--- config.mk ---
export PLATFORM = asap7
export DESIGN_NAME = ir_nec_tx
export DESIGN_NICKNAME = d
export VERILOG_FILES = /design/src/rtl/ir_nec_tx.sv
export SDC_FILE = /design/constraint.sdc
export NUM_CORES = 1
export LEC_CHECK = 0
export BUFFER_PORTS_ARGS = -buffer_cell BUFx2_ASAP7_75t_R
export CAP_MARGIN = 20
export CORE_UTILIZATION = 56
export CORNER = TC
export DETAILED_ROUTE_END_ITERATION = 16
export PLACE_DENSITY = 0.74
export SLEW_MARGIN = 20
export SYNTH_ARGS = -nofsm -noshare
export SYNTH_HDL_FRONTEND = slang
export SYNTH_SLANG_ARGS = --single-unit
--- constraint.sdc ---
# times in ps, capacitances in fF
create_clock -name clk -period 420 [get_ports clk]
set_clock_uncertainty 5 [all_clocks]
set_input_delay 84 -clock clk [delete_from_list [all_inputs] [get_ports clk]]
set_output_delay 84 -clock clk [all_outputs]
set_load 2 [all_outputs]
--- src/rtl/ir_nec_tx.sv ---
// rtl/ir_nec_tx.sv - NEC infrared frame transmitter with baseband and carrier outputs
module ir_nec_tx #(
  parameter int TICK_DIV     = 48,
  parameter int CARRIER_HALF = 624,
  parameter int GAP_US       = 40000
) (
  input  logic       clk,
  input  logic       rst,
  input  logic [7:0] address,
  input  logic [7:0] command,
  input  logic       send,
  output logic       ir,
  output logic       ir_carrier,
  output logic       busy,
  output logic       done
);

  typedef enum logic [2:0] {
    IDLE,
    LEAD_MARK,
    LEAD_SPACE,
    BIT_MARK,
    BIT_SPACE,
    STOP_MARK,
    GAP
  } state_t;

  localparam logic [15:0] TICK_LAST = 16'(TICK_DIV - 1);
  localparam logic [15:0] CAR_LAST  = 16'(CARRIER_HALF - 1);
  localparam logic [15:0] GAP_LAST  = 16'(GAP_US - 1);

  state_t      state, state_nx;
  logic [15:0] presc;
  logic [15:0] dur;
  logic [15:0] dur_last;
  logic [15:0] car_cnt;
  logic [5:0]  bit_cnt;
  logic [31:0] frame;
  logic        tick;
  logic        expire;
  logic        accept;
  logic        mark_cur;
  logic        mark_nx;
  logic        done_nx;

  // Last tick index of the current phase; a BIT_SPACE length follows the bit being sent.
  always_comb begin
    dur_last = 16'd0;
    case (state)
      LEAD_MARK:           dur_last = 16'd8999;
      LEAD_SPACE:          dur_last = 16'd4499;
      BIT_MARK, STOP_MARK: dur_last = 16'd559;
      BIT_SPACE:           dur_last = frame[0] ? 16'd1689 : 16'd559;
      GAP:                 dur_last = GAP_LAST;
      default:             dur_last = 16'd0;
    endcase
  end

  assign tick   = (presc == TICK_LAST);
  assign expire = tick && (dur == dur_last);
  assign accept = (state == IDLE) && send;

  always_comb begin
    state_nx = state;
    done_nx  = 1'b0;
    case (state)
      IDLE:       if (send)   state_nx = LEAD_MARK;
      LEAD_MARK:  if (expire) state_nx = LEAD_SPACE;
      LEAD_SPACE: if (expire) state_nx = BIT_MARK;
      BIT_MARK:   if (expire) state_nx = BIT_SPACE;
      BIT_SPACE:  if (expire) state_nx = (bit_cnt == 6'd31) ? STOP_MARK : BIT_MARK;
      STOP_MARK: begin
        if (expire) begin
          state_nx = GAP;
          done_nx  = 1'b1;
        end
      end
      GAP:        if (expire) state_nx = IDLE;
      default:    state_nx = IDLE;
    endcase
  end

  assign mark_cur = (state == LEAD_MARK) || (state == BIT_MARK) || (state == STOP_MARK);
  assign mark_nx  = (state_nx == LEAD_MARK) || (state_nx == BIT_MARK) || (state_nx == STOP_MARK);

  always_ff @(posedge clk) begin
    if (rst) begin
      state      <= IDLE;
      ir         <= 1'b1;
      ir_carrier <= 1'b0;
      busy       <= 1'b0;
      done       <= 1'b0;
      presc      <= 16'd0;
      dur        <= 16'd0;
      car_cnt    <= 16'd0;
      bit_cnt    <= 6'd0;
      frame      <= 32'd0;
    end else begin
      state <= state_nx;
      done  <= done_nx;
      busy  <= (state_nx != IDLE);
      ir    <= ~mark_nx;

      if (accept) begin
        frame   <= {~command, command, ~address, address};
        bit_cnt <= 6'd0;
      end else if ((state == BIT_SPACE) && expire) begin
        frame   <= frame >> 1;
        bit_cnt <= bit_cnt + 6'd1;
      end

      // Every phase starts from a clean prescaler so its length is exact in clk cycles.
      if (accept || expire) begin
        presc <= 16'd0;
        dur   <= 16'd0;
      end else if (state != IDLE) begin
        if (tick) begin
          presc <= 16'd0;
          dur   <= dur + 16'd1;
        end else begin
          presc <= presc + 16'd1;
        end
      end

      if (!mark_nx) begin
        ir_carrier <= 1'b0;
        car_cnt    <= 16'd0;
      end else if (!mark_cur) begin
        ir_carrier <= 1'b1;
        car_cnt    <= 16'd0;
      end else if (car_cnt == CAR_LAST) begin
        ir_carrier <= ~ir_carrier;
        car_cnt    <= 16'd0;
      end else begin
        car_cnt <= car_cnt + 16'd1;
      end
    end
  end

endmodule
After elaboration in Yosys (flattened, before gate mapping)
Index checks and enable logic that the tools add are counted. Widths: inputs -> output; s select.

Register bits: 93. Word-level logic and storage cells: 70. Output and inout port bits: 4. Input port bits: 19.

Equality and inequality tests: 14. Reductions and logical operators: 19. Bitwise gates (word level): 6. Mux-type cells: 17. $add $sub $neg: 4.

Operator list (count): $pmux 16 s5 (1); $mux 32 (2); $add 16x1->16 const B (3); $mux 3 (8); $pmux 3 s7 (1); $eq 16x10->1 const B (1); $eq 16x16->1 (1); $eq 16x6->1 const B (1); $mux 16 (1); $not 8->8 (2); $eq 3x3->1 const B (4); $mux 11 (1); $reduce_or 2->1 (5); $eq 3x2->1 const B (3); $add 6x1->6 const B (1); $eq 3x1->1 const B (2); $eq 6x5->1 const B (1); $reduce_bool 3->1 (2); $logic_or 1x1->1 (5); $not 1->1 (4); $reduce_or 4->1 (1); $logic_and 1x1->1 (3); $logic_not 3->1 (1); $mux 1 (3); 3 further kinds (3).

Longest topological paths before layout
Gate-level depths: netlist (run 1).

Depth in word-level cells: 12. Depth in mapped cells: 13. Mapped depth without buffers: 9.

Worst setup path after synthesis (run 1)
Ideal clock, no wire load.

Path kind: register to register. From: register state[0]. To: register dur[15]. Library setup time: 15.0 ps. Required time: 400.0 ps. Clock period less this slack: 453.4 ps. Path slack: -33.4 ps. Path buffers: 3. Data arrival time: 433.4 ps. Cell stages (with the launch flop): 12. Path through: DFFHQNx1 -> BUFx6f -> BUFx6f -> AND3x1 -> BUFx6f -> OR3x1 -> OR5x1 -> OR5x1 -> OR5x1 -> OR4x1 -> XOR2x2 -> AND2x4.

Word-level cells in the longest chain between the ends: 7. Elaborated cells between the ends (all ways): 16. Those cells by class: 7 x eq/ne; 1 x mux; 8 x reduce/logical.

Ends and longest elaborated chain: start, declared (line 32) `state_t state, state_nx;`; start signal, assigned (line 99) `state <= state_nx;`; $eq 3x2->1 / $eq 3x3->1 (equally long branches) (line 49) `case (state)`; $reduce_or 2->1 (line 49); $pmux 16 s5 (line 49); $eq 16x16->1 (line 60) `assign expire = tick && (dur == dur_last);`; $logic_and 1x1->1 (line 60); $logic_or 1x1->1 (line 113) `if (accept || expire) begin`; $reduce_or 2->1 (no source line); end signal, assigned (line 119) `dur <= dur + 16'd1;`; end, declared (line 34) `logic [15:0] dur;`.

Parallel ways exist; a longest one is shown, timed or not. A chain may end at the register's enable or synchronous reset.

Final worst setup path (run 1)
From: register state[1]. To: register bit_cnt[0].

Word-level cells in the longest chain between the ends: 6. Elaborated cells between the ends (all ways): 14. Those cells by class: 7 x eq/ne; 1 x mux; 6 x reduce/logical.

Ends and longest elaborated chain: $eq 3x2->1 / $eq 3x3->1 (equally long branches) (line 49); $reduce_or 2->1 (line 49); $pmux 16 s5 (line 49); $eq 16x16->1 (line 60); $logic_and 1x1->1 (line 60); $logic_and 1x1->1 (line 107) `end else if ((state == BIT_SPACE) && expire) begin`; end signal, assigned (line 109) `bit_cnt <= bit_cnt + 6'd1;`; end, declared (line 37) `logic [5:0] bit_cnt;`.

Parallel ways exist; a longest one is shown, timed or not.

==> qor.yml, run 1 <==
drt:
  dr_total_vias: 5178
  routedWlPerCell_um: 1.84
  viasPerCell: 7.39
  dr_wl_m3_um: 648
  dr_wl_m4_um: 117
  drtIter0Drc: 172
  drtPass1Iterations: 4
  postRouteAntennaNets: 0
  finalWirelength_mm: 1.29
  drcViolationCount: 0
  wl_m2_um: 504
sta:
  max_slew_margin_pct: 43.6
  rsz0062_at_grt: "yes"
  fin_crit_sh_pct: 99.9
  setup_viol: 0
  hold_violations: 0
  finalCriticalPeriod_ps: 419
  worstMarginPinSlew_ps: 180
  slew_violations: 0
  clock.fmax_ghz: 2.38
  fin_hold_ws_ps: 30.8
final_layout:
  utilization_pct: 64.9
  fin_cells: 701
  multi_input_area_um2: 39.5
  ff_latch_area_um2: 27.1
  area_growth_pct: 12.7
  n_fill_cell: 646
  fin_area_um2: 80.6
  nets: 634
  layout-drive-gt1-share_pct: 28.9
  diodes: 0
synth:
  ys_seq_elements: 93
  synth_cell_type_count: 34
  synth_area_um2: 71.5
  synthCells: 555
  synthFlopType: "DFFHQNx1"
  yosysSeqAreaShare_pct: 37.9
  synth-async-reset-ratio_pct: 0
  ys_warn_count: 1
  postSynthAreaPerCell_um2: 0.129
  synth_nets: 574
critical_path:
  rrSetupSlack_ps: 0.6
  crit_type: "reg2reg"
  ff2ff_path_depth: 10
  start_kind: "flip-flop"
  crit_buf_inv: 2
  crit_start: "state[1]"
  critPathRequiredTime_ps: 469
  crit_slowest_cell: "DFFHQNx1"
  crit_family: "simple AND/OR/NAND/NOR gates"
  crit_cells: 10
  crit_arrival_ps: 469
  crit_path_end: "bit_cnt[0]"
  worst_setup_path_end_kind: "flip-flop"
  critPathMaxStageDelay_ps: 71
  crit_chain: "BUFx6f > OAI21x1 > OA211x2 > OR5x1 > OR3x1 > AO211x2 > OR4x2 > BUFx6f > XOR2x2 > AND2x2"
  cp_max_fo: 7
  timing.rr.end: "bit_cnt[0]"
  reg2reg_from: "state[1]"
  cp_common_cell: "BUFx6f"
grt:
  grt_pass1_wl_mm: 2.08
  grt_max_degree: 46
  grt_pass1_vias: 4770
  track_usage_pct: 8.77
  overflow: 0
clocking:
  numCtsBuffers: 9
  clock_latency_ps: 66
  cts_tree: "built"
  clkSlewWorstSetupHoldPaths_ps: 27
  clock_sinks: 93
  cts-root-buf: "BUFx4"
  clk_path_buf_depth: 2
  cts_max_level: 3
power_and_ir_drop:
  p_sw_share_pct: 32.8
  clock_power_share_pct: 21.2
  intPower_mw: 0.492
  leakage_nw: 77.9
  vdd_drop_max_mv: 5.49
  combPwrFrac_pct: 34.8
  power_density_nw_per_um2: 9080
  p_switching_mw: 0.241
  seq_power_share_pct: 44.0
floorplanning:
  dieArea_um2: 177
  die_w_um: 13.3
  io_pins: 23
  fp.dieH_um: 13.3
  rows: 41
  core_um2: 124
  start_util_pct: 57.5
place:
  port_buffers: 22
  hpwl_um: 901
  placed_cell_area_um2: 77.1
  dp_cells: 672
  gp_congestion: 0.569
worst_hold_path:
  min_path_type: "in2reg"
run_status:
  status: "complete, no violations"
flow_run:
  max_cap_viol_count: 0
[stage by stage]
stage | setup TNS (ps) | worst slack, ps | power (mW)
global route | -34.7 | -4.08 | 0.751
finish | 0 | 0.568 | 0.733
CTS | 0 | 0.588 | 0.710
detailed placement | 0 | 7.09 | 0.565
global placement | 0 | 10.1 | 0.561
floorplan | -20.5 | -8.11 | 0.538
[registers in the layout, indices dropped and copies added (netlist names)]
signal	flops
bit_cnt	6
ir_carrier	1
busy	1
ir	1
state	3
done	1
car_cnt	16
dur	16
frame	32
presc	16
[cells in the final DEF, fill, tap and decap left out, drive strengths merged, types with 3 or more instances in the layout]
master / instances
XNOR2: 8
AO31: 3
DFFHQN: 93
NOR2: 14
INV: 50
OR4: 11
OA211: 6
NAND3: 3
AO32: 33
AND4: 20
OA31: 3
AOI21: 4
OR5: 10
OAI21: 16
AND2: 13
XOR2: 15
AO21: 8
OR3: 37
NAND2: 94
BUF: 96
AND5: 3
AND3: 48
OR2: 15
OA21: 8
[how the worst min path moves through the flow]
stage | from | end | cells after the start
after floorplan | presc[2] | presc[2] | 2
after global placement | presc[2] | presc[2] | 2
after detailed placement | presc[2] | presc[2] | 2
after CTS | address[6] | frame[6] | 2
after global routing | address[2] | frame[2] | 2
final | address[6] | frame[6] | 2
[cells in the mapped netlist, drive strengths merged (8+ instances only)]
master / n / share of area (%)
OR4: 11 / 1.6
AND4: 20 / 2.9
XNOR2: 8 / 1.8
OA21: 8 / 1.1
XOR2: 15 / 3.4
OAI21: 16 / 2.6
AND3: 48 / 5.9
INV: 46 / 2.9
OR2: 15 / 1.8
DFFHQN: 93 / 38
OR3: 37 / 4.5
AO32: 33 / 5.4
NOR2: 14 / 1.7
NAND2: 94 / 11
OR5: 10 / 1.6
AO21: 8 / 0.98
AND2: 13 / 1.7
BUF: 36 / 4.2
[worst register-to-register path, stage delays in order, from the launching register on]
cell      delay, ps
DFFHQNx1         71
BUFx6f           29
OAI21x1          16
OA211x2          42
OR5x1            47
OR3x1            35
AO211x2          27
OR4x2            55
BUFx6f           29
XOR2x2           33
AND2x2           19
[power by group through the flow]
| stage | clock (mW) | sequential [mW] | combinational [mW] |
|---|---|---|---|
| after floorplan | 0 | 0.331 | 0.207 |
| after detailed placement | 0 | 0.333 | 0.232 |
| final | 0.155 | 0.322 | 0.255 |
| after global routing | 0.163 | 0.323 | 0.265 |
| after global placement | 0 | 0.332 | 0.229 |
| after CTS | 0.156 | 0.321 | 0.233 |
[cells by family after synthesis]
group | count (synthesis) | synth area share [%]
xor gates and xnor gates | 23 | 5.16
DFF | 93 | 37.9
buffers and inverters | 82 | 7.11
and+or+nand+nor | 269 | 34.5
AOI/OAI and AO/OA | 88 | 15.3
[what timing repair did]
item,4_1_cts,5_1_grt
setup buffers,0,10
hold buffers,0,0
endpoints found under the setup margin,0,44
resized for setup,0,16
[final cells by class]
cell class,instances,area share (%)
repair inverters,2,0.145
well taps,82,2.97
clock buffers,13,1.88
multi-input cells,380,49.0
flip-flops and latches,93,33.6
repair buffers,83,9.58
clock inverters,2,0.217
inverters,46,2.57
[metal layers]
layer  vias to the layer above  global-route usage (%)  share of wire, %
M6                           0                       0                 0
M1                        2070                       -                 -
M4                          26                    2.98               9.1
M7                           -                       0                 0
M5                           0                    2.48               1.7
M3                         272                    17.6                50
M2                        2810                    19.9                39
Power figures use the tool's default switching activity.
==> run 2: changes to the inputs <==
--- a/config.mk
+++ b/config.mk
@@ -7,10 +7,10 @@
 export LEC_CHECK = 0
 export BUFFER_PORTS_ARGS = -buffer_cell BUFx2_ASAP7_75t_R
 export CAP_MARGIN = 20
-export CORE_UTILIZATION = 56
+export CORE_UTILIZATION = 65
 export CORNER = TC
 export DETAILED_ROUTE_END_ITERATION = 16
-export PLACE_DENSITY = 0.74
+export PLACE_DENSITY = 0.81
 export SLEW_MARGIN = 20
 export SYNTH_ARGS = -nofsm -noshare
 export SYNTH_HDL_FRONTEND = slang
==> constraint.sdc (replaced) <==
# times in ps, capacitances in fF
create_clock -name clk -period 485 [get_ports clk]
set_clock_uncertainty 5 [all_clocks]
set_input_delay 97 -clock clk [delete_from_list [all_inputs] [get_ports clk]]
set_output_delay 97 -clock clk [all_outputs]
set_load 2 [all_outputs]
==> run 2 against run 1 <==
  * Clock power fell by 20%
  * Core utilization grew 5.9 points
  * Flip-flop and latch count unchanged
  * Combinational power down 27%
  * Count of clock-buffer cells in the layout is 1 higher
  * Sequential power down 13%
  * Sequential share of layout area up 2.2 points
  * Global-route usage up 0.74 points
  * Largest cell class unchanged
==> qor.yml, run 2 (same netlist as run 1, synthesis figures left out) <==
floorplanning:
  fp.dieH_um: 12.5  # -6.1%
  die_w_um: 12.5  # -6.1%
  core_um2: 107  # -14%
  io_pins: 23  # unchanged
  dieArea_um2: 156  # -12%
  rows: 38  # -7.3%
  start_util_pct: 66.9  # +9.4 points
place:
  hpwl_um: 836  # -7.3%
  gp_congestion: 0.603  # +6.1%
  port_buffers: 22  # unchanged
clocking:
  clkSlewWorstSetupHoldPaths_ps: 41  # +14 ps
  clock_latency_ps: 68  # +2 ps
  clock_sinks: 93  # unchanged
  numCtsBuffers: 9  # unchanged
  cts_max_level: 3  # unchanged
  postCtsSetupBuffers: 0  # unchanged
  cts_tree: "built"
  clk_path_buf_depth: 2  # unchanged
  cts.repair.resized: 0  # unchanged
  cts-root-buf: "BUFx2"
  ctsHoldBuffers: 0  # unchanged
critical_path:
  cp_common_cell: "OR5x1"
  reg2reg_from: "state[2]"
  timing.rr.end: "dur[15]"
  worst_setup_path_end_kind: "flip-flop"
  crit_arrival_ps: 507  # +39 ps
  critPathRequiredTime_ps: 535  # +66 ps
  ff2ff_path_depth: 9  # -1
  critPathMaxStageDelay_ps: 71  # about the same
  crit_type: "reg2reg"
  crit_family: "simple AND/OR/NAND/NOR gates"
  rrSetupSlack_ps: 28  # +27 ps
  crit_buf_inv: 1  # -1
  cp_max_fo: 16  # +9
  crit_slowest_cell: "DFFHQNx1"
  crit_chain: "BUFx6f > AND3x1 > OR3x1 > OR5x1 > OR5x1 > OR5x1 > OR4x1 > XOR2x2 > AND2x4"
  start_kind: "flip-flop"
power_and_ir_drop:
  power_density_nw_per_um2: 7820  # -14%
  total_power_mw: 0.592  # -19%
  leakage_nw: 68.0  # -13%
  vdd_drop_max_mv: 3.53  # -36%
drt:
  routedWlPerCell_um: 1.80  # -2.5%
  dr_total_vias: 4877  # -5.8%
  finalWirelength_mm: 1.16  # -9.9%
  drtPass1Iterations: 4  # unchanged
  drcViolationCount: 0  # unchanged
  postRouteAntennaNets: 0  # unchanged
  drtIter0Drc: 122  # -29%
  viasPerCell: 7.53  # +1.9%
final_layout:
  layout_commonest_cell: "NAND2x1"
  diodes: 0  # unchanged
  area_growth_pct: 5.71
  final_cell_mix: "NAND2x1, DFFHQNx1, AND3x1, INVx1, OR3x1"
  largest_reg_flops: 32  # unchanged
  utilization_pct: 70.7  # +5.9 points
  top_register: "frame"
  nets: 588  # -7.3%
  layout-drive-gt1-share_pct: 22.4  # -6.5 points
worst_hold_path:
  holdPathEnd: "frame[5]"
  min_from: "address[5]"
  min_path_cells: 2  # unchanged
  min_path_type: "in2reg"
grt:
  grt_max_degree: 46  # unchanged
  grt_pass1_wl_mm: 1.94  # -7.0%
  track_usage_pct: 9.51  # +0.74 points
  overflow: 0  # unchanged
  grt_pass1_vias: 4500  # -5.7%
sta:
  clock.fmax_ghz: 2.19  # -8.2%
  max_slew_margin_pct: 46.2  # +2.6 points
  fin_crit_sh_pct: 94.2  # -5.6 points
  rsz0062_at_grt: "no"
  finalCriticalPeriod_ps: 457  # +37.5 ps
  setup_viol: 0  # unchanged
  worstMarginPinSlew_ps: 172  # -8.41 ps
  hold_violations: 0  # unchanged
  slew_violations: 0  # unchanged
  setup_tns_ps: 0  # unchanged
flow_run:
  max_cap_viol_count: 0  # unchanged
run_status:
  status: "complete, no violations"
[run 2: power breakdown]
part           total, mW  internal (mW)  switching (mW)
logic              0.187         0.0821           0.104
clock network      0.124         0.0536          0.0703
registers          0.281          0.261          0.0198
total              0.592          0.397           0.194
[run 2: area by class of cell]
class | count | area, um2
well taps | 76 | 2.22
inverters | 46 | 2.06
fillers | 543 | 31.3
multi-input cells | 380 | 39.3
flip-flops and latches | 93 | 27.1
clock buffers | 14 | 1.52
repair buffers | 39 | 3.38
[run 2: how the worst max path moves through the flow]
stage             start  endpoint  slack [ps]  cells after the start
4_1_cts        state[2]   dur[15]          30                      9
3_5_place_dp   presc[0]   dur[15]          36                      8
6_report       state[2]   dur[15]          28                      9
2_1_floorplan  state[0]   dur[15]          32                     11
5_1_grt        state[2]   dur[15]          16                      9
3_3_place_gp   state[2]   dur[15]          42                      9
[run 2: worst register-to-register path, stage delays in order, from the launching register on]
cell and delay, ps:
DFFHQNx1 71, BUFx6f 33, AND3x1 23, OR3x1 27, OR5x1 60, OR5x1 66
OR5x1 58, OR4x1 46, XOR2x2 37, AND2x4 18
[run 2: routing by layer]
metal,wire (um),GRT usage [%]
M7,0,0
M6,0,0
M5,38,3.79
M4,97,2.49
M3,567,18.6
M2,461,21.7
[run 2: metrics by stage]
step | hold WS (ps) | area, um2 | setup WS [ps] | cells
finish | 37.9 | 75.6 | 28.0 | 648
global placement | 60.9 | 74.1 | 41.7 | 634
global route | 30.2 | 75.6 | 16.1 | 648
CTS | 34.5 | 75.6 | 29.9 | 648
detailed placement | 61.4 | 74.1 | 35.9 | 634
floorplan | 58.9 | 71.5 | 31.6 | 555
==> run 3: changes to the inputs <==
--- a/config.mk
+++ b/config.mk
@@ -7,11 +7,12 @@
 export LEC_CHECK = 0
 export BUFFER_PORTS_ARGS = -buffer_cell BUFx2_ASAP7_75t_R
 export CAP_MARGIN = 20
-export CORE_UTILIZATION = 65
+export CELL_PAD_IN_SITES_DETAIL_PLACEMENT = 0
+export CELL_PAD_IN_SITES_GLOBAL_PLACEMENT = 1
+export CORE_UTILIZATION = 53
 export CORNER = TC
 export DETAILED_ROUTE_END_ITERATION = 16
-export PLACE_DENSITY = 0.81
-export SLEW_MARGIN = 20
+export PLACE_DENSITY = 0.82
 export SYNTH_ARGS = -nofsm -noshare
 export SYNTH_HDL_FRONTEND = slang
 export SYNTH_SLANG_ARGS = --single-unit
==> run 3 against run 2 <==
  * Cell count grew 1.5%
  * Combinational power is essentially flat
  * Sequential power is essentially flat
  * Die area grew 19%
  * Largest cell class unchanged
==> qor.yml, run 3 (same netlist as run 1, synthesis figures left out) <==
run_status:
  status: "complete, no violations"
critical_path:
  crit_type: "reg2reg"
  cp_common_cell: "NOR2x1"
  critPathMaxStageDelay_ps: 81  # +10 ps
  start_kind: "flip-flop"
  rrSetupSlack_ps: 16  # -12 ps
  worst_setup_path_end_kind: "flip-flop"
  crit_buf_inv: 2  # +1
  crit_chain: "BUFx3 > NOR2x1 > NOR2x1 > OA22x2 > AO221x1 > AO211x2 > OR4x1 > BUFx6f > AO32x1 > AND2x2"
  crit_slowest_cell: "DFFHQNx1"
  crit_arrival_ps: 527  # +20 ps
  critPathRequiredTime_ps: 544  # +8 ps
  crit_family: "simple AND/OR/NAND/NOR gates"
  cp_max_fo: 17  # +1
clocking:
  cts_tree: "built"
  cts-root-buf: "BUFx4"
  cts.repair.resized: 0  # unchanged
  numCtsBuffers: 9  # unchanged
  clk_path_buf_depth: 2  # unchanged
  postCtsSetupBuffers: 0  # unchanged
  clock_latency_ps: 66  # -2 ps
  clock_sinks: 93  # unchanged
  ctsHoldBuffers: 0  # unchanged
  clkSlewWorstSetupHoldPaths_ps: 28  # -13 ps
  cts_max_level: 3  # unchanged
drt:
  dr_total_vias: 4881  # +0.082%
  viasPerCell: 7.42  # -1.4%
  drtPass1Iterations: 4  # unchanged
  routedWlPerCell_um: 1.86  # +3.3%
  drtIter0Drc: 190  # +56%
  finalWirelength_mm: 1.22  # +4.9%
  drcViolationCount: 0  # unchanged
  postRouteAntennaNets: 0  # unchanged
power_and_ir_drop:
  power_density_nw_per_um2: 8160  # +4.3%
  leakage_nw: 69.1  # +1.6%
  vdd_drop_max_mv: 2.36  # -33%
grt:
  overflow: 0  # unchanged
  grt_pass1_vias: 4447  # -1.2%
  grt_pass1_wl_mm: 2.02  # +4.2%
  grt_max_degree: 47  # +2.2%
  track_usage_pct: 8.44  # -1.1 points
place:
  placed_cell_area_um2: 74.4  # +0.47%
  gp_congestion: 0.563  # -6.7%
  hpwl_um: 852  # +2.0%
  port_buffers: 22  # unchanged
worst_hold_path:
  min_path_type: "in2reg"
floorplanning:
  start_util_pct: 54.6  # -12 points
  fp.dieH_um: 13.6  # +9.0%
  dieArea_um2: 185  # +19%
  rows: 42  # +11%
  core_um2: 131  # +23%
  die_w_um: 13.6  # +9.0%
  io_pins: 23  # unchanged
sta:
  setup_tns_ps: 0  # unchanged
  rsz0062_at_grt: "no"
  fin_crit_sh_pct: 96.6  # +2.4 points
  worstMarginPinSlew_ps: 180  # +7.76 ps
  max_slew_margin_pct: 43.8  # -2.4 points
  clock.fmax_ghz: 2.13  # -2.5%
  slew_violations: 0  # unchanged
  finalCriticalPeriod_ps: 469  # +11.8 ps
  hold_violations: 0  # unchanged
  setup_viol: 0  # unchanged
final_layout:
  layout-drive-gt1-share_pct: 22.6  # +0.27 points
  final_cell_mix: "NAND2x1, DFFHQNx1, AND3x1, INVx1, OR3x1"
  diodes: 0  # unchanged
  area_growth_pct: 6.99
  nets: 590  # +0.34%
  fin_area_um2: 76.5  # +1.2%
  layout_commonest_cell: "NAND2x1"
  largest_reg_flops: 32  # unchanged
  top_register: "frame"
flow_run:
  max_cap_viol_count: 0  # unchanged
==> run 3: path summary, 6_finish.rpt <==
kind / startpoint / to / cells after the start
setup reg to reg: state[1] / frame[31] / 10
setup / recovery: state[1] / frame[31] / 10
hold / removal: command[5] / frame[21] / 2
hold reg to reg: presc[2] / presc[2] / 2
==> run 3: routing by layer <==
layer | wire length [um] | vias to the layer above | part of all wire (%) | GRT usage [%]
M1 | - | 1981 | - | -
M2 | 509 | 2646 | 42 | 19.8
M3 | 585 | 229 | 48 | 16.3
M4 | 94 | 25 | 7.7 | 2.43
M5 | 32 | 0 | 2.6 | 2.79
M6 | 0 | 0 | 0 | 0
M7 | 0 | - | 0 | 0
==> run 3: stage by stage <==
step                      setup WS, ps  cells  power (mW)  hold WS (ps)  utilization, %
after global routing              5.05    658       0.644          37.8            58.4
after floorplan                   31.6    555       0.462          58.9               -
after global placement            28.1    644       0.475          60.5            56.8
after CTS                         24.1    658       0.627          42.0            58.4
final                             16.3    658       0.624          43.3            58.4
after detailed placement          25.1    644       0.477          62.9            56.8
==> run 3: power breakdown <==
group,internal [mW],switching [mW]
sequential,0.262,0.0202
combinational,0.0827,0.103
clock,0.0815,0.0745
==> run 3: cell type report <==
cell class	count	area, um2
fillers	711	54.5
multi-input cells	380	39.3
clock buffers	13	1.98
flip-flops and latches	93	27.1
repair buffers	41	3.50
inverters	46	2.06
well taps	84	2.45
clock inverters	1	0.102
